## config.mk

```make
export PLATFORM = ihp-sg13g2
export DESIGN_NAME = fetch_queue_flat
export DESIGN_NICKNAME = d
export VERILOG_FILES = /design/src/rtl/cpu_pkg.sv /design/src/rtl/fetch_queue_if.sv /design/src/rtl/fetch_fifo.sv /design/src/rtl/fetch_queue.sv /design/src/flat_wrapper.sv
export SDC_FILE = /design/constraint.sdc
export NUM_CORES = 1
export LEC_CHECK = 0
export CORE_MARGIN = 17
export CORE_UTILIZATION = 25
export DETAILED_ROUTE_END_ITERATION = 10
export DONT_BUFFER_PORTS = 1
export PLACE_DENSITY = 0.39
export SYNTH_ARGS = -nofsm -noshare
export SYNTH_HDL_FRONTEND = slang
export SYNTH_SLANG_ARGS = --single-unit
```

## constraint.sdc

```tcl
create_clock -name clk -period 2.34 [get_ports clk]
set_clock_uncertainty 0.15 [all_clocks]
set_input_delay 0.117 -clock clk [delete_from_list [all_inputs] [get_ports clk]]
set_output_delay 0.117 -clock clk [all_outputs]
set_load 0.01 [all_outputs]
```

## src/rtl/cpu_pkg.sv

```systemverilog
// Shared CPU front-end types: addresses, instruction words, fetch FSM states.
package cpu_pkg;

  typedef logic [7:0]  pc_t;
  typedef logic [15:0] instr_t;

  typedef enum logic {
    IDLE = 1'b0,
    RUN  = 1'b1
  } fetch_state_t;

  typedef struct packed {
    pc_t    pc;
    instr_t instr;
  } fetch_entry_t;

  localparam pc_t RESET_PC_DEFAULT = 8'h00;

endpackage

```

## src/rtl/fetch_queue_if.sv

```systemverilog
// Instruction-memory read port plus decode-side valid/ready head port.
interface fetch_queue_if;
  import cpu_pkg::*;

  logic   imem_en;
  pc_t    imem_addr;
  instr_t imem_rdata;
  logic   out_valid;
  logic   out_ready;
  instr_t out_instr;
  pc_t    out_pc;
  pc_t    out_pc_plus1;

  modport master (
    output imem_en, imem_addr, out_valid, out_instr, out_pc, out_pc_plus1,
    input  imem_rdata, out_ready
  );

  modport slave (
    input  imem_en, imem_addr, out_valid, out_instr, out_pc, out_pc_plus1,
    output imem_rdata, out_ready
  );

endinterface

```

## src/rtl/fetch_fifo.sv

```systemverilog
// Circular instruction queue: registered storage, read/write pointers, count.
module fetch_fifo
  import cpu_pkg::*;
#(
  parameter int unsigned DEPTH = 4
) (
  input  logic                       clk,
  input  logic                       rst,
  input  logic                       push,
  input  fetch_entry_t               push_data,
  input  logic                       pop,
  input  logic                       clear,
  output logic [$clog2(DEPTH):0]     count,
  output fetch_entry_t               head
);

  localparam int unsigned AW = $clog2(DEPTH);
  localparam int unsigned CW = AW + 1;

  logic [AW-1:0] wr_ptr_q, wr_ptr_d;
  logic [AW-1:0] rd_ptr_q, rd_ptr_d;
  logic [CW-1:0] count_q, count_d;
  fetch_entry_t  mem_q [DEPTH];
  logic          do_push, do_pop;

  // A push into a full queue is only legal when the head leaves in the same cycle.
  always_comb begin
    do_push  = push && ((count_q != CW'(DEPTH)) || pop);
    do_pop   = pop && (count_q != '0);
    wr_ptr_d = wr_ptr_q;
    rd_ptr_d = rd_ptr_q;
    count_d  = count_q;
    if (clear) begin
      wr_ptr_d = '0;
      rd_ptr_d = '0;
      count_d  = '0;
    end else begin
      if (do_push) wr_ptr_d = wr_ptr_q + AW'(1);
      if (do_pop)  rd_ptr_d = rd_ptr_q + AW'(1);
      unique case ({do_push, do_pop})
        2'b10:   count_d = count_q + CW'(1);
        2'b01:   count_d = count_q - CW'(1);
        default: count_d = count_q;
      endcase
    end
  end

  // Pointer and occupancy registers.
  always_ff @(posedge clk or posedge rst) begin
    if (rst) begin
      wr_ptr_q <= '0;
      rd_ptr_q <= '0;
      count_q  <= '0;
    end else begin
      wr_ptr_q <= wr_ptr_d;
      rd_ptr_q <= rd_ptr_d;
      count_q  <= count_d;
    end
  end

  // Entry storage; contents are meaningless outside the occupied window, so no reset.
  always_ff @(posedge clk) begin
    if (do_push && !clear) mem_q[wr_ptr_q] <= push_data;
  end

  assign count = count_q;
  assign head  = mem_q[rd_ptr_q];

endmodule

```

## src/rtl/fetch_queue.sv

```systemverilog
// Instruction fetch unit: issues sequential imem reads and queues results for decode.
module fetch_queue
  import cpu_pkg::*;
#(
  parameter int unsigned DEPTH    = 4,
  parameter pc_t         RESET_PC = RESET_PC_DEFAULT
) (
  input  logic          clk,
  input  logic          rst,
  input  logic          en,
  input  logic          redirect,
  input  pc_t           redirect_pc,
  fetch_queue_if.master bus
);

  localparam int unsigned CW = $clog2(DEPTH) + 1;

  fetch_state_t  state_q, state_d;
  pc_t           pc_q, pc_d;
  logic          inflight_q, inflight_d;
  pc_t           inflight_pc_q, inflight_pc_d;
  fetch_entry_t  hold_q, hold_d;

  logic [CW-1:0] count;
  logic [CW:0]   occ;
  fetch_entry_t  head;
  fetch_entry_t  push_data;
  logic          issue, push, pop, valid;

  fetch_fifo #(.DEPTH(DEPTH)) u_fifo (
    .clk       (clk),
    .rst       (rst),
    .push      (push),
    .push_data (push_data),
    .pop       (pop),
    .clear     (redirect),
    .count     (count),
    .head      (head)
  );

  // FSM state register.
  always_ff @(posedge clk or posedge rst) begin
    if (rst) state_q <= IDLE;
    else     state_q <= state_d;
  end

  // FSM next state follows en alone; redirect never changes it.
  always_comb begin
    state_d = state_q;
    unique case (state_q)
      IDLE:    if (en)  state_d = RUN;
      RUN:     if (!en) state_d = IDLE;
      default: state_d = IDLE;
    endcase
  end

  // FSM outputs: issue a read while running, not redirecting, and room is reserved.
  always_comb begin
    occ           = {1'b0, count} + {{CW{1'b0}}, inflight_q};
    issue         = (state_q == RUN) && !redirect && (occ < (CW+1)'(DEPTH));
    bus.imem_en   = issue;
    bus.imem_addr = pc_q;
  end

  // Datapath next state: pc advance/redirect, in-flight tracking, head hold register.
  always_comb begin
    valid         = (count != '0);
    pop           = valid && bus.out_ready;
    push          = inflight_q && !redirect;
    push_data.pc    = inflight_pc_q;
    push_data.instr = bus.imem_rdata;
    pc_d          = pc_q;
    if (redirect)   pc_d = redirect_pc;
    else if (issue) pc_d = pc_q + 8'd1;
    inflight_d    = issue;
    inflight_pc_d = issue ? pc_q : inflight_pc_q;
    hold_d        = valid ? head : hold_q;
  end

  // Control and datapath registers.
  always_ff @(posedge clk or posedge rst) begin
    if (rst) begin
      pc_q          <= RESET_PC;
      inflight_q    <= 1'b0;
      inflight_pc_q <= RESET_PC;
      hold_q.pc     <= RESET_PC;
      hold_q.instr  <= '0;
    end else begin
      pc_q          <= pc_d;
      inflight_q    <= inflight_d;
      inflight_pc_q <= inflight_pc_d;
      hold_q        <= hold_d;
    end
  end

  // Head comes from queue flops when occupied, otherwise from the hold flops.
  always_comb begin
    bus.out_valid    = valid;
    bus.out_instr    = valid ? head.instr : hold_q.instr;
    bus.out_pc       = valid ? head.pc    : hold_q.pc;
    bus.out_pc_plus1 = bus.out_pc + 8'd1;
  end

endmodule
```

## src/flat_wrapper.sv

```systemverilog
// flat-port wrapper written by rule: the top's interface ports become plain ports
module fetch_queue_flat import cpu_pkg::*;
#(
  parameter int unsigned DEPTH    = 4,
  parameter pc_t         RESET_PC = RESET_PC_DEFAULT
)
  (clk, rst, en, redirect, redirect_pc, bus_imem_en, bus_imem_addr, bus_out_valid, bus_out_instr, bus_out_pc, bus_out_pc_plus1, bus_imem_rdata, bus_out_ready);
  fetch_queue_if bus_i ();
  input  logic clk;
  input  logic rst;
  input  logic en;
  input  logic redirect;
  input  pc_t redirect_pc;
  output wire logic [$bits(bus_i.imem_en)-1:0] bus_imem_en;
  output wire logic [$bits(bus_i.imem_addr)-1:0] bus_imem_addr;
  output wire logic [$bits(bus_i.out_valid)-1:0] bus_out_valid;
  output wire logic [$bits(bus_i.out_instr)-1:0] bus_out_instr;
  output wire logic [$bits(bus_i.out_pc)-1:0] bus_out_pc;
  output wire logic [$bits(bus_i.out_pc_plus1)-1:0] bus_out_pc_plus1;
  input wire logic [$bits(bus_i.imem_rdata)-1:0] bus_imem_rdata;
  input wire logic [$bits(bus_i.out_ready)-1:0] bus_out_ready;
  assign bus_imem_en = bus_i.imem_en;
  assign bus_imem_addr = bus_i.imem_addr;
  assign bus_out_valid = bus_i.out_valid;
  assign bus_out_instr = bus_i.out_instr;
  assign bus_out_pc = bus_i.out_pc;
  assign bus_out_pc_plus1 = bus_i.out_pc_plus1;
  assign bus_i.imem_rdata = bus_imem_rdata;
  assign bus_i.out_ready = bus_out_ready;
  fetch_queue #(.DEPTH(DEPTH), .RESET_PC(RESET_PC)) u_core (.clk(clk), .rst(rst), .en(en), .redirect(redirect), .redirect_pc(redirect_pc), .bus(bus_i));
endmodule
```

## ihp-sg13g2_excerpts/config.mk

```make
# From ihp-sg13g2/config.mk (excerpt)
# The design's config.mk overrides what is set with ?=.
export DONT_USE_CELLS += \
sg13g2_lgcp_1 \
sg13g2_sighold \
sg13g2_slgcp_1 \
sg13g2_dfrbp_2
export IO_PLACER_V ?= Metal2
export IO_PLACER_H ?= Metal3
export CORE_MARGIN ?= 17.5
export PLACE_DENSITY ?= 0.65
export MIN_ROUTING_LAYER    ?= Metal2
export MAX_ROUTING_LAYER    ?= Metal5
```

## ihp-sg13g2_excerpts/tech.lef

```lef
# From ihp-sg13g2/lef/sg13g2_tech.lef (excerpt)
LAYER Metal2
  TYPE ROUTING ;
  DIRECTION VERTICAL ;
  PITCH 0.48 ;
  WIDTH 0.20 ;
END Metal2
LAYER Metal3
  TYPE ROUTING ;
  DIRECTION HORIZONTAL ;
  PITCH 0.42 ;
  WIDTH 0.20 ;
END Metal3
LAYER Metal4
  TYPE ROUTING ;
  DIRECTION VERTICAL ;
  PITCH 0.48 ;
  WIDTH 0.20 ;
END Metal4
LAYER Metal5
  TYPE ROUTING ;
  DIRECTION HORIZONTAL ;
  PITCH 0.42 ;
  WIDTH 0.20 ;
END Metal5
# From ihp-sg13g2/lef/sg13g2_stdcell.lef (excerpt)
SITE CoreSite
  CLASS CORE ;
  SIZE 0.48 BY 3.78 ;
END CoreSite
```

## ihp-sg13g2_excerpts/setRC.tcl

```tcl
# From ihp-sg13g2/setRC.tcl (excerpt)
# Resistance in kohm and capacitance in pF, per um of wire. Final timing uses extracted values instead.
set_layer_rc -layer Metal2 -resistance 2.53519E-03 -capacitance 1.69121E-04
set_layer_rc -layer Metal3 -resistance 1.54329E-03 -capacitance 1.82832E-04
set_layer_rc -layer Metal4 -resistance 6.31424E-04 -capacitance 1.66454E-04
set_layer_rc -layer Metal5 -resistance 6.84051E-04 -capacitance 8.57431E-05
set_wire_rc -signal -resistance 2.07259E-03 -capacitance 1.73072E-04
set_wire_rc -clock -resistance 2.48603E-03 -capacitance 1.44812E-04
```

## ihp-sg13g2_excerpts/cells.lib

```liberty
/* Excerpt of the cell library that the flow read, with its values unchanged. It holds, for a
   selection of cell families, the type with the most total area after synthesis (run 1). It also
   covers part of the worst setup path after synthesis (run 1). Some of that path's arcs have their
   delay table, with only the index points near the path's slews and loads. Of an arc's conditions,
   only those that set its delay on the path are kept. Further tables are examples, with their first
   few index points only. Everything else is left out. */
/* ihp-sg13g2/lib/sg13g2_stdcell_typ_1p20V_25C.lib */
library (sg13g2_stdcell_typ_1p20V_25C) {
  delay_model : table_lookup;
  capacitive_load_unit (1,pf);
  leakage_power_unit : "1pW";
  time_unit : "1ns";
  voltage_unit : "1V";
  nom_temperature : 25;
  nom_voltage : 1.2;
  operating_conditions (sg13g2_stdcell_typ_1p20V_25C) {
    process : 1;
    temperature : 25;
    voltage : 1.2;
  }
  lu_table_template (TIMING_DELAY_7x7ds1) {
    variable_1 : input_net_transition;
    variable_2 : total_output_net_capacitance;
  }
  power_lut_template (passive_POWER_7x1ds1) {
    variable_1 : input_transition_time;
  }
  cell (sg13g2_buf_8) {
    area : 23.5872;
    cell_leakage_power : 692.69;
    pin (X) {
      direction : "output";
      function : "A";
      timing () {
        related_pin : "A";
        timing_sense : positive_unate;
        timing_type : combinational;
        cell_rise (TIMING_DELAY_7x7ds1) {
          index_1 ("0.0186, 0.0966");
          index_2 ("0.001, 0.1872");
          values ( \
            "0.0558704, 0.128711", \
            "0.0936785, 0.167695" \
          );
        }
      }
    }
    pin (A) {
      direction : "input";
      capacitance : 0.00856578;
      rise_capacitance : 0.00870885;
      fall_capacitance : 0.00842272;
    }
  }
  cell (sg13g2_dfrbpq_1) {
    area : 48.9888;
    cell_leakage_power : 510.516;
    pin (Q) {
      direction : "output";
      function : "IQ";
    }
    pin (CLK) {
      direction : "input";
      capacitance : 0.00276968;
      rise_capacitance : 0.00296935;
      fall_capacitance : 0.00253673;
      internal_power () {
        rise_power (passive_POWER_7x1ds1) {
          index_1 ("0.0186, 0.0966, 0.174");
          values ( \
            "0.0110468, 0.0106605, 0.0106869" \
          );
        }
      }
    }
    pin (D) {
      direction : "input";
      capacitance : 0.00141962;
      rise_capacitance : 0.00140953;
      fall_capacitance : 0.00142972;
    }
    pin (RESET_B) {
      direction : "input";
      capacitance : 0.00508666;
      rise_capacitance : 0.00509659;
      fall_capacitance : 0.00507838;
    }
    ff (IQ,IQN) {
      clear : "RESET_B'";
      clocked_on : "CLK";
      next_state : "D";
    }
  }
  cell (sg13g2_mux2_1) {
    area : 18.144;
    cell_leakage_power : 246.339;
    pin (X) {
      direction : "output";
      function : "(!S*A0)+(S*A1)";
    }
    pin (A0) {
      direction : "input";
      capacitance : 0.00278055;
      rise_capacitance : 0.00282301;
      fall_capacitance : 0.00273808;
    }
    pin (A1) {
      direction : "input";
      capacitance : 0.00288461;
      rise_capacitance : 0.0029269;
      fall_capacitance : 0.00284232;
    }
    pin (S) {
      direction : "input";
      capacitance : 0.00505031;
      rise_capacitance : 0.00509659;
      fall_capacitance : 0.00500403;
    }
  }
  cell (sg13g2_mux2_2) {
    area : 19.9584;
    pin (X) {
      direction : "output";
      function : "(!S*A0)+(S*A1)";
      timing () {
        related_pin : "S";
        timing_sense : negative_unate;
        timing_type : combinational;
        when : "(A0 * !A1)";
        cell_rise (TIMING_DELAY_7x7ds1) {
          index_1 ("0.0186, 0.0966, 0.174");
          index_2 ("0.001, 0.0468, 0.078");
          values ( \
            "0.127595, 0.205286, 0.249364", \
            "0.161034, 0.238787, 0.282912", \
            "0.181965, 0.259622, 0.303755" \
          );
        }
      }
    }
    pin (A0) {
      direction : "input";
      capacitance : 0.00277208;
      rise_capacitance : 0.00281155;
      fall_capacitance : 0.0027326;
    }
    pin (A1) {
      direction : "input";
      capacitance : 0.00287527;
      rise_capacitance : 0.00291488;
      fall_capacitance : 0.00283566;
    }
    pin (S) {
      direction : "input";
      capacitance : 0.00504218;
      rise_capacitance : 0.0050886;
      fall_capacitance : 0.00499575;
    }
  }
  cell (sg13g2_nand3b_1) {
    area : 12.7008;
    pin (Y) {
      direction : "output";
      function : "!(!A_N*B*C)";
      timing () {
        related_pin : "A_N";
        timing_sense : positive_unate;
        timing_type : combinational;
        cell_fall (TIMING_DELAY_7x7ds1) {
          index_1 ("0.0966, 0.174");
          index_2 ("0.001, 0.0234");
          values ( \
            "0.107709, 0.245637", \
            "0.127132, 0.265134" \
          );
        }
      }
    }
    pin (A_N) {
      direction : "input";
      capacitance : 0.00222256;
      rise_capacitance : 0.00225252;
      fall_capacitance : 0.00219259;
    }
    pin (B) {
      direction : "input";
      capacitance : 0.00297309;
      rise_capacitance : 0.00307879;
      fall_capacitance : 0.00286738;
    }
    pin (C) {
      direction : "input";
      capacitance : 0.00298984;
      rise_capacitance : 0.00311115;
      fall_capacitance : 0.00286853;
    }
  }
  cell (sg13g2_or3_2) {
    area : 14.5152;
    pin (X) {
      direction : "output";
      function : "(A+B+C)";
      timing () {
        related_pin : "A";
        timing_sense : positive_unate;
        timing_type : combinational;
        cell_fall (TIMING_DELAY_7x7ds1) {
          index_1 ("0.0186, 0.0966");
          index_2 ("0.001, 0.0468");
          values ( \
            "0.167108, 0.257825", \
            "0.194383, 0.285691" \
          );
        }
      }
    }
    pin (A) {
      direction : "input";
      capacitance : 0.00258569;
      rise_capacitance : 0.00259398;
      fall_capacitance : 0.00257739;
    }
    pin (B) {
      direction : "input";
      capacitance : 0.00252154;
      rise_capacitance : 0.00255633;
      fall_capacitance : 0.00248675;
    }
    pin (C) {
      direction : "input";
      capacitance : 0.00239671;
      rise_capacitance : 0.002495;
      fall_capacitance : 0.00229842;
    }
  }
  cell (sg13g2_xnor2_1) {
    area : 14.5152;
    pin (Y) {
      direction : "output";
      function : "!(A^B)";
      timing () {
        related_pin : "B";
        timing_sense : positive_unate;
        timing_type : combinational;
        when : "A";
        cell_fall (TIMING_DELAY_7x7ds1) {
          index_1 ("0.0186, 0.0966");
          index_2 ("0.001, 0.0234");
          values ( \
            "0.0719399, 0.16319", \
            "0.103958, 0.197621" \
          );
        }
      }
    }
    pin (A) {
      direction : "input";
      capacitance : 0.00562179;
      rise_capacitance : 0.00565498;
      fall_capacitance : 0.0055886;
    }
    pin (B) {
      direction : "input";
      capacitance : 0.00508831;
      rise_capacitance : 0.00510961;
      fall_capacitance : 0.00506701;
    }
  }
}
```

The excerpt's cells in the synthesized netlist (run 1):

Cells by type
* dfrbpq_1: count 145, area of all instances 7103.4 um2
* mux2_1: count 121, area of all instances 2195.4 um2
* buf_8: count 11, area of all instances 259.5 um2
* xnor2_1: count 9, area of all instances 130.6 um2
* mux2_2: count 4, area of all instances 79.8 um2
* nand3b_1: count 2, area of all instances 25.4 um2
* or3_2: count 1, area of all instances 14.5 um2
* types not in the excerpt (23): count 142, area of all instances 1973.9 um2
* all cells: count 435, area of all instances 11782.5 um2

Worst setup path after synthesis (run 1), arc by arc:

No wires, ideal clock.

* kind: register -> output
* launch clock arrival: 0.0000 ns

Arcs
* dfrbpq_1: arc CLK->Q, edges rise->fall, input slew 0.0000 ns, fanout 1, load capacitance 0.0084 pF, cell delay 0.1635 ns
* buf_8: arc A->X, edges fall->fall, input slew 0.0358 ns, fanout 8, load capacitance 0.0244 pF, cell delay 0.0795 ns
* or3_2: arc A->X, edges fall->fall, input slew 0.0253 ns, fanout 1, load capacitance 0.0084 pF, cell delay 0.1842 ns
* buf_8: arc A->X, edges fall->fall, input slew 0.0495 ns, fanout 9, load capacitance 0.0404 pF, cell delay 0.0917 ns
* mux2_2: arc S->X, edges fall->rise, input slew 0.0315 ns, fanout 1, load capacitance 0.0087 pF, cell delay 0.1462 ns
* buf_8: arc A->X, edges rise->rise, input slew 0.0402 ns, fanout 7, load capacitance 0.0287 pF, cell delay 0.0772 ns
* nand4_1: arc A->Y, edges rise->fall, input slew 0.0287 ns, fanout 4, load capacitance 0.0125 pF, cell delay 0.1532 ns
* nand3b_1: arc A_N->Y, edges fall->fall, input slew 0.1738 ns, fanout 1, load capacitance 0.0051 pF, cell delay 0.1521 ns
* xnor2_1: arc B->Y, edges fall->fall, input slew 0.0774 ns, fanout 1, load capacitance 0.0100 pF, cell delay 0.1335 ns

* data arrival time: 1.1811 ns
* data required time: 2.0730 ns
* path slack: 0.8919 ns

==> impl_summary.log, run 1 <==
INFO  metric worst_slew_pin_slew = about 470 ps
INFO  metric placement.io_buffers = 0
INFO  metric critical_path.endpoint_type = output port
INFO  metric floorplan.die.height = 251 um
INFO  metric clock_latency = 370 ps
INFO  metric first_global_vias = approximately 4300
INFO  metric cts_post_setup_buffers_inserted = 0
INFO  metric dieArea = 63000 um2
INFO  metric post_synthesis_instance_area = roughly 12000 um2
INFO  metric period_minus_slack = roughly 2100 ps
INFO  metric synth.distinct_cells = 30
INFO  metric p_per_area = 570 nW/um2
INFO  metric power.leakage = 2.06 uW
INFO  metric critical-path-top-delay-family = multiplexers
INFO  metric final_cell_count_no_fill = 639
INFO  metric worst-endpoint-arrival = 1880 ps
INFO  metric cts_buffers = 49
INFO  metric synth_seq_area_share = between 60% and 70%
INFO  metric status = finished with violations
INFO  metric tapcell.inserted = 0
INFO  metric timing.slew.headroom = 81.3%
INFO  metric pwr-share-clk = 35.8%
INFO  metric worst-path-buf-inv = 2
INFO  metric post_dp_cell_area = 12400 um2
INFO  metric place_inst = 541
INFO  metric postLayoutCoreUtil = between 30% and 40%
INFO  metric max_cap_viol_count = 0
INFO  metric layout_common_cells = sg13g2_dfrbpq_1, sg13g2_mux2_1, sg13g2_tiehi
INFO  metric remaining_drc_errors = 0
INFO  metric layout-drive-gt1-share = 10.3%
INFO  metric synth_cells = 435
INFO  metric hpwlAfterDp = 16300 um
INFO  metric drtIter0Drc = roughly 120
INFO  metric avgViaCountPerCell = between 5 and 6
INFO  metric layout.nets = 655
INFO  metric critical-path-slowest-cell = sg13g2_buf_1
INFO  metric drt-pass1-iter-count = 4
INFO  metric required_time_of_the_worst_setup_path = just over 2000 ps
INFO  metric path_depth = 5
INFO  metric ff2ff_path_depth = 8
INFO  metric comb_power_share = 12.2%
INFO  metric clock.fmax = 0.466 GHz
INFO  metric most_frequent_standard_cell_in_the_layout_excluding_fill_and_tap_cells = sg13g2_dfrbpq_1
INFO  metric grt_use_total = 4.91%
INFO  metric cts.reportedPaths.clkPinSlew = 30 ps
INFO  metric critPathMaxFanout = 8
INFO  metric area_growth_syn_to_layout = 22.8%
INFO  metric hold-path-cell-count = 4
INFO  metric number_of_standard_cell_rows_in_the_floorplan = 56
INFO  metric gp_congestion = approximately 0.47
INFO  metric grt_use_metal2 = 11.1%
INFO  metric clock_sink_count = 145
INFO  metric antenna_found_initial = 0
INFO  metric totalNegativeSetupSlack = 0 ps
INFO  metric htree_num_levels = 5
INFO  metric power.share.sequential = 52.0%
INFO  metric hold_violations = 0
INFO  metric max_stage_delay = 440 ps
INFO  metric path_cells = buf_1 > mux4_1 > mux2_1 > xor2_1 > buf_2
INFO  metric routed_wl = 22900 um
INFO  metric holdWs = 10.6 ps
INFO  metric antenna_left = 0
INFO  metric grt_overflow = 0
INFO  metric cts_buffer_depth = 3
INFO  metric gr-usage-metal3 = 8.75%
INFO  metric pin_count_of_the_biggest_net_entering_global_routing = 21
INFO  metric kind_of_start_point_of_the_critical_path = register
INFO  metric p_switching = 1560 uW
INFO  metric die_width = 251 um
INFO  metric slew_viol_final = 0
INFO  metric grt_setup_unrepaired = no
INFO  metric holdCritPathClass = in2reg
INFO  metric gr-usage-metal4 = 0%
INFO  metric fanout_violations = 1
INFO  metric cts_tree = built
INFO  metric avgSynthCellArea = 27.1 um2
INFO  metric synthesis.yosys.warnings = 1
INFO  metric stdcell_area = between 10000 and 15000 um2
INFO  metric clk_root_buffer_cell = sg13g2_buf_8
INFO  metric initial_util = 25.7%
INFO  metric setup_viol = 0
INFO  metric post_drt_wl_per_cell = between 30 and 40 um
INFO  metric switching_share = about a fifth
INFO  metric yosys_register_bits = 145
INFO  metric gr-max-usage-layer = Metal2
INFO  metric crit_type = reg2out
INFO  metric io-pin-count = 71
INFO  metric insertedDiodeCount = 0
INFO  metric layout_worst_path_cycle_share = between 90% and 100%
INFO  metric num_vias = 3811
INFO  metric vdd_drop_max = 5.29 mV
INFO  metric violations = fanout limit
INFO  metric fp.coreArea = around 46000 um2
INFO  metric grt_first_pass_wirelength = approximately 34000 um
INFO  metric p_int = 6680 uW
-- timing repair --
item                                    in CTS  in global routing
hold buffers                                31                  0
endpoints found under the setup margin       0                  1
endpoints found under the hold margin       87                  0
gates resized for setup                      0                  1
-- metal layers --
| metal | wire length (um) | up-vias |
|---|---|---|
| Metal4 | 90 | 0 |
| Metal2 | 11500 | 1782 |
| Metal3 | 11200 | 8 |
| Metal5 | 0 | - |
| Metal1 | - | 2021 |
-- sequential cells by signal, indices dropped and copies added (netlist names) --
signal and cells:
u_core.bus.imem_addr 8, u_core.u_fifo.count 3, u_core.inflight_pc_q 8, u_core.u_fifo.mem_q 96
u_core.hold_q 24, u_core.inflight_q 1, u_core.u_fifo.wr_ptr_q 2, u_core.state_q 1
u_core.u_fifo.rd_ptr_q 2
-- power by group through the flow --
stage	logic [uW]	registers, uW	clock network, uW
2_1_floorplan	841	4230	0
3_3_place_gp	981	4330	0
4_1_cts	1040	4300	3010
5_1_grt	1120	4340	3140
3_5_place_dp	982	4320	0
6_report	1010	4290	2950
-- Yosys cell counts (all sizes together) --
cell    count  share of area, %
a21oi       5              0.38
mux4       24               7.8
or3         1              0.12
nor3        1             0.077
nor2b       6              0.46
nand2      13              0.80
a21o        1              0.11
inv         9              0.42
nand3       8              0.62
buf        32               3.9
nand2b      3              0.23
nor2       15              0.92
and4        2              0.25
dfrbpq    145                60
tiehi       1             0.062
and2        1             0.077
or4         1              0.12
nand4       1             0.092
or2         1             0.077
xor2        5              0.62
a22oi       5              0.46
xnor2       9               1.1
mux2      125                19
nand3b      2              0.22
nor4        4              0.37
o21ai      15               1.2
-- worst paths after layout --
kind | slack (ps) | endpoint | start
max in group asynchronous | 1170 | u_core.hold_q[13] | rst
min in group asynchronous | 310 | u_core.hold_q[5] | rst
setup reg to reg | 360 | u_core.u_fifo.count[0] | u_core.u_fifo.count[0]
setup / recovery | 190 | bus_out_pc_plus1[7] | u_core.u_fifo.rd_ptr_q[0]
hold reg to reg | 170 | u_core.u_fifo.mem_q[2][13] | u_core.u_fifo.mem_q[2][13]
hold / removal | 10 | u_core.u_fifo.wr_ptr_q[0] | bus_out_ready
-- worst reg2reg max path: cells and delay by family, from the launching register on --
kind	cells	stage delay, ps
DFF	1	260
xor gates and xnor gates	2	250
and+or+nand+nor	3	420
buffers and inverters	3	790
-- through the flow --
step	total power [uW]	setup WS (ps)
global placement	5310	531
floorplan	5070	892
detailed placement	5300	477
CTS	8350	93.8
global route	8590	64.5
finish	8250	195
-- area by class of cell --
class / count / area [um2]
Tie cell: 96 / 697
Fill cell: 2920 / 31400
Clock inverter: 15 / 81.6
Timing Repair Buffer: 77 / 871
Sequential cell: 145 / 7100
Inverter: 9 / 49.0
Clock buffer: 49 / 1500
Multi-Input combinational cell: 248 / 4170
-- cells by family after synthesis --
logic type,count (synthesis),share of synthesized area (%)
AOI/OAI and AO/OA,26,2.11
muxes,149,27.1
and+or+nand+nor,59,4.43
other,1,0.0616
DFF,145,60.3
buffers and inverters,41,4.31
xor gates and xnor gates,14,1.72
No activity file was read; power rests on OpenSTA's default activity.
==> inputs of run 2 (changes only) <==
- CTS_BUF_LIST: not set -> sg13g2_buf_4
==> run 2 against run 1 <==
Net effect: the run still ends with fanout limit unresolved; fmax down 1.3%; sequential share of layout area up 2.9 points; global-route usage about the same; final cell count unchanged; clock power down 51%; via count down 0.50%.
==> impl_summary.log, run 2 (synthesis results as in run 1) <==
INFO  metric status = finished with violations
INFO  metric violations = fanout limit
INFO  metric critical_path.endpoint_type = output port
INFO  metric power.leakage = 2.08 uW (+1.0%)
INFO  metric routed_wl = 22700 um (-0.46%)
INFO  metric cts.reportedPaths.clkPinSlew = 40 ps (about the same)
INFO  metric cts_tree = built
INFO  metric htree_num_levels = 5 (unchanged)
INFO  metric p_per_area = 493 nW/um2 (-13%)
INFO  metric clock_sink_count = 145 (unchanged)
INFO  metric grt_overflow = 0 (unchanged)
INFO  metric insertedDiodeCount = 0 (unchanged)
INFO  metric clock_latency = 390 ps (+20 ps)
INFO  metric floorplan.die.height = 251 um (unchanged)
INFO  metric drtIter0Drc = 148 (+26%)
INFO  metric remaining_drc_errors = 0 (unchanged)
INFO  metric antenna_left = 0 (unchanged)
INFO  metric largest-register = u_core.u_fifo.mem_q
INFO  metric cts_post_setup_buffers_inserted = 0 (unchanged)
INFO  metric place_inst = 541 (unchanged)
INFO  metric reg.largest.list = u_core.u_fifo.mem_q: 96 flops, u_core.hold_q: 24 flops
INFO  metric critPathMaxFanout = 8 (unchanged)
INFO  metric first_global_vias = 4311 (-0.74%)
INFO  metric holdWs = 35.4 ps (+24.8 ps)
INFO  metric totalNegativeSetupSlack = 0 ps (unchanged)
INFO  metric hpwlAfterDp = 16300 um (unchanged)
INFO  metric largest_reg_flops = 96 (unchanged)
INFO  metric dieArea = 63000 um2 (unchanged)
INFO  metric holdCritPathClass = in2reg
INFO  metric ff2ff_path_depth = 6 (-2)
INFO  metric postLayoutCoreUtil = 29.8% (-1.8 points)
INFO  metric clock.fmax = 0.460 GHz (-1.3%)
INFO  metric slew_viol_final = 0 (unchanged)
INFO  metric most_frequent_standard_cell_in_the_layout_excluding_fill_and_tap_cells = sg13g2_dfrbpq_1
INFO  metric max_cap_viol_count = 0 (unchanged)
INFO  metric hold-path-cell-count = 2 (-2)
INFO  metric grt_use_total = 4.87% (-0.040 points)
INFO  metric layout-drive-gt1-share = 10.3% (unchanged)
INFO  metric fanout_violations = 1 (unchanged)
INFO  metric placement.io_buffers = 0 (unchanged)
INFO  metric avgViaCountPerCell = 5.93 (-0.50%)
INFO  metric clk_root_buffer_cell = sg13g2_buf_4
INFO  metric post_dp_cell_area = 12400 um2 (unchanged)
INFO  metric fp.coreArea = 45800 um2 (unchanged)
INFO  metric kind_of_start_point_of_the_critical_path = register
INFO  metric pin_count_of_the_biggest_net_entering_global_routing = 22 (+4.8%)
INFO  metric setup_slack_reg_to_reg = 500 ps (+140 ps)
INFO  metric worst-endpoint-arrival = 1910 ps (+30 ps)
INFO  metric cts_buffers = 49 (unchanged)
INFO  metric post_drt_wl_per_cell = 35.6 um (-0.46%)
INFO  metric io-pin-count = 71 (unchanged)
INFO  metric cts_buffer_depth = 3 (unchanged)
INFO  metric antenna_found_initial = 0 (unchanged)
INFO  metric hold_violations = 0 (unchanged)
INFO  metric final_cell_count_no_fill = 639 (unchanged)
INFO  metric grt_setup_unrepaired = no
INFO  metric drt-pass1-iter-count = 4 (unchanged)
INFO  metric vdd_drop_max = 5.41 mV (+2.2%)
INFO  metric area_growth_syn_to_layout = 16.0%
INFO  metric grt_first_pass_wirelength = 33600 um (-0.79%)
INFO  metric layout_worst_path_cycle_share = 92.8% (+1.2 points)
INFO  metric initial_util = 25.7% (unchanged)
INFO  metric die_width = 251 um (unchanged)
INFO  metric setup_viol = 0 (unchanged)
INFO  metric timing.slew.headroom = 81.2% (about the same)
INFO  metric worst_slew_pin_slew = 471 ps (+0.734 ps)
INFO  metric tapcell.inserted = 0 (unchanged)
INFO  metric period_minus_slack = 2170 ps (+27.2 ps)
INFO  metric number_of_standard_cell_rows_in_the_floorplan = 56 (unchanged)
INFO  metric layout_common_cells = sg13g2_dfrbpq_1, sg13g2_mux2_1, sg13g2_tiehi
INFO  metric stdcell_area = 13700 um2 (-5.5%)
INFO  metric num_vias = 3792 (-0.50%)
INFO  metric gp_congestion = 0.470 (unchanged)
INFO  metric required_time_of_the_worst_setup_path = 2070 ps (about the same)
INFO  metric crit_type = reg2out
INFO  metric layout.nets = 655 (unchanged)
## run 2: cell types whose count changed in the layout (fill, tap and decap cells not counted)
cell / delta
sg13g2_buf_4: +49
sg13g2_buf_8: -33
sg13g2_dlygate4sd3_1: -1
sg13g2_buf_1: +1
sg13g2_buf_16: -16
## run 2: final cells by class
type                       instances  area (um2)
fill                            2983       32200
timing repair buffer              77         862
sequential                       145        7100
clock buffer                      49         711
multi-input combinational        248        4170
clock inverter                    15        81.6
inverter                           9        49.0
tie                               96         697
## run 2: report_power, final
group | switching (uW) | internal (uW)
Combinational | 457 | 546
Clock | 677 | 784
Sequential | 199 | 4080
## run 2: per-stage QoR
stage | setup WS, ps | total power, uW
2_1_floorplan | 892 | 5070
3_3_place_gp | 531 | 5310
3_5_place_dp | 477 | 5300
4_1_cts | 56.5 | 6830
5_1_grt | 20.0 | 7070
6_report | 167 | 6740
## run 2: final timing paths
kind,from,end
worst max-delay path,u_core.u_fifo.rd_ptr_q[0],bus_out_pc_plus1[7]
worst min-delay path,redirect,u_core.u_fifo.mem_q[3][22]
worst max register to register,u_core.u_fifo.count[0],u_core.u_fifo.mem_q[3][3]
worst min register to register,u_core.u_fifo.mem_q[2][6],u_core.u_fifo.mem_q[2][6]
max in group asynchronous,rst,u_core.hold_q[13]
min in group asynchronous,rst,u_core.u_fifo.count[1]
## run 2: timing repair
| item | 4_1_cts | 5_1_grt |
|---|---|---|
| endpoints found under the setup margin | 0 | 1 |
| gates resized for setup | 0 | 1 |
| hold endpoints to repair | 89 | 0 |
| hold buffers | 30 | 0 |
## run 2: worst max-delay path: stages (launching register included)
cell,delay (ps)
sg13g2_dfrbpq_1,330
sg13g2_buf_1,440
sg13g2_mux4_1,350
sg13g2_mux2_1,190
sg13g2_xor2_1,120
sg13g2_buf_2,90
## run 2: routing by layer
layer	track usage [%]	routed length [um]
Metal2	11.1	11500
Metal3	8.62	11200
Metal5	0	0
Metal4	0	28
==> inputs of run 3 (changes only) <==
- PLACE_DENSITY: 0.39 -> 0.37
==> run 3 against run 2 <==
Net effect: the run ends with hold timing, fanout limit unresolved; die area unchanged; clock-buffer cell count unchanged; via count down 1.8%; worst setup slack gained 88 ps; register-to-register slack got worse by 100 ps; sequential power barely moved; critical path depth up 2; fmax up 4.2%; core utilization shrank 0.14 points; non-clock buffer count decreased by 6; largest cell class unchanged.
==> impl_summary.log, run 3 (synthesis results as in run 1) <==
INFO  metric required_time_of_the_worst_setup_path = 2070 ps (about the same)
INFO  metric gp_congestion = 0.472 (+0.45%)
INFO  metric setup_slack_reg_to_reg = 400 ps (-100 ps)
INFO  metric period_minus_slack = 2080 ps (-88.3 ps)
INFO  metric totalNegativeSetupSlack = 0 ps (unchanged)
INFO  metric slew_viol_final = 0 (unchanged)
INFO  metric clk_root_buffer_cell = sg13g2_buf_4
INFO  metric hold_violations = 1 (+1)
INFO  metric remaining_drc_errors = 0 (unchanged)
INFO  metric num-fill-cells = 2987 (+0.13%)
INFO  metric layout.nets = 649 (-0.92%)
INFO  metric tapcell.inserted = 0 (unchanged)
INFO  metric area_growth_syn_to_layout = 15.5%
INFO  metric status = finished with violations
INFO  metric crit_type = reg2out
INFO  metric num_vias = 3722 (-1.8%)
INFO  metric layout_common_cells = sg13g2_dfrbpq_1, sg13g2_mux2_1, sg13g2_tiehi
INFO  metric holdWs = -4.50 ps (-39.9 ps)
INFO  metric worst-path-buf-inv = 2 (unchanged)
INFO  metric worst-endpoint-arrival = 1820 ps (-90 ps)
INFO  metric fanout_violations = 1 (unchanged)
INFO  metric worst_slew_pin_slew = 399 ps (-71.4 ps)
INFO  metric grt_first_pass_wirelength = 33900 um (+0.88%)
INFO  metric stdcell_area = 13600 um2 (-0.46%)
INFO  metric critPathMaxFanout = 8 (unchanged)
INFO  metric clock_latency = 390 ps (about the same)
INFO  metric htree_num_levels = 5 (unchanged)
INFO  metric layout_worst_path_cycle_share = 89.1% (-3.8 points)
INFO  metric first_global_vias = 4304 (-0.16%)
INFO  metric cts.reportedPaths.clkPinSlew = 40 ps (about the same)
INFO  metric timing.slew.headroom = 84.1% (+2.8 points)
INFO  metric sum_of_routed_wire_segments_on_metal2 = 11500 um (about the same)
INFO  metric insertedDiodeCount = 0 (unchanged)
INFO  metric floorplan.die.height = 251 um (unchanged)
INFO  metric post_dp_cell_area = 12300 um2 (-0.60%)
INFO  metric layout-drive-gt1-share = 9.32% (-1.0 points)
INFO  metric cts_buffers = 49 (unchanged)
INFO  metric avgViaCountPerCell = 5.88 (-0.92%)
INFO  metric die_width = 251 um (unchanged)
INFO  metric power.leakage = 2.08 uW (+0.12%)
INFO  metric finalWorstSetupSlack = 256 ps (+88.3 ps)
INFO  metric clock_sink_count = 145 (unchanged)
INFO  metric metal3WireLength = 11000 um (-1.5%)
INFO  metric number_of_standard_cell_rows_in_the_floorplan = 56 (unchanged)
INFO  metric critical-path-top-delay-family = simple AND/OR/NAND/NOR gates
INFO  metric grt_setup_unrepaired = no
INFO  metric holdCritPathClass = in2async
INFO  metric drt-pass1-iter-count = 4 (unchanged)
INFO  metric dieArea = 63000 um2 (unchanged)
INFO  metric setup_viol = 0 (unchanged)
INFO  metric grt_use_total = 4.88% (+0.0092 points)
INFO  metric routed_wl = 22600 um (-0.58%)
INFO  metric clock.fmax = 0.480 GHz (+4.2%)
INFO  metric grt_overflow = 0 (unchanged)
INFO  metric cts_buffer_depth = 3 (unchanged)
INFO  metric violations = hold timing, fanout limit
INFO  metric hpwlAfterDp = 15900 um (-2.4%)
INFO  metric p_per_area = 493 nW/um2 (about the same)
INFO  metric post_drt_wl_per_cell = 35.7 um (+0.37%)
INFO  metric max_cap_viol_count = 0 (unchanged)
INFO  metric placement.io_buffers = 0 (unchanged)
INFO  metric critical_path.endpoint_type = output port
INFO  metric vdd_drop_max = 3.62 mV (-33%)
INFO  metric kind_of_start_point_of_the_critical_path = register
INFO  metric dr_wl_metal4 = 59 um (+110%)
INFO  metric power.total = 6710 uW (-0.40%)
INFO  metric antenna_found_initial = 0 (unchanged)
INFO  metric max_stage_delay = 270 ps (-170 ps)
INFO  metric drtIter0Drc = 64 (-57%)
INFO  metric most_frequent_standard_cell_in_the_layout_excluding_fill_and_tap_cells = sg13g2_dfrbpq_1
INFO  metric cts_tree = built
INFO  metric antenna_left = 0 (unchanged)
INFO  metric io-pin-count = 71 (unchanged)
INFO  metric largest-register = u_core.u_fifo.mem_q
INFO  metric largest_reg_flops = 96 (unchanged)
INFO  metric pin_count_of_the_biggest_net_entering_global_routing = 20 (-9.1%)
INFO  metric initial_util = 25.7% (unchanged)
INFO  metric dr.max_layer_used = Metal4
INFO  metric fp.coreArea = 45800 um2 (unchanged)
INFO  metric critical-path-slowest-cell = sg13g2_or3_2
INFO  metric reg.largest.list = u_core.u_fifo.mem_q: 96 flops, u_core.hold_q: 24 flops
INFO  metric place_ws = 368 ps (-108 ps)
INFO  metric path_cells = or3_2 > buf_2 > mux2_2 > nand4_1 > buf_4 > nand3b_1 > xnor2_1
run 3: area by class of cell:
type	instances	area (um2)	area share [%]
clock buffers	49	711	5.23
multi-input cells	248	4160	30.6
flip-flops and latches	145	7100	52.2
tie cells	96	697	5.12
clock inverters	15	81.6	0.600
repair buffers	71	802	5.89
inverters	9	49.0	0.360
run 3: worst paths after layout:
path / start / endpoint / depth (start not counted)
max: u_core.u_fifo.count[0] / bus_out_pc_plus1[6] / 7
max in group asynchronous: rst / u_core.bus.imem_addr[2] / 3
min in group clk: redirect / u_core.u_fifo.mem_q[2][22] / 3
min reg2reg: u_core.u_fifo.mem_q[3][21] / u_core.u_fifo.mem_q[3][21] / 1
max reg2reg: u_core.u_fifo.count[0] / u_core.u_fifo.mem_q[3][13] / 5
min: rst / u_core.hold_q[1] / 1
run 3: timing repair:
action | CTS | global route
endpoints found under the hold margin | 88 | 0
resized for setup | 0 | 0
endpoints found under the setup margin | 0 | 3
setup buffers | 0 | 2
hold buffers | 30 | 0
run 3: per-stage QoR:
stage	instances	hold WS, ps	utilization [%]
global placement	534	-0.421	26.8
CTS	628	21.5	29.6
finish	633	-4.50	29.7
detailed placement	534	-0.168	26.8
global route	633	20.6	29.7
floorplan	530	-0.770	-
run 3: layer usage:
metal | track usage (%) | up-vias
Metal4 | 0 | 0
Metal2 | 10.7 | 1705
Metal5 | 0 | -
Metal3 | 8.91 | 17
Metal1 | - | 2000
run 3: power by group:
group          switching (uW)  total [uW]  internal (uW)
Combinational             443         982            538
Clock                     675        1460            784
Sequential                196        4270           4080
Total                    1310        6710           5400
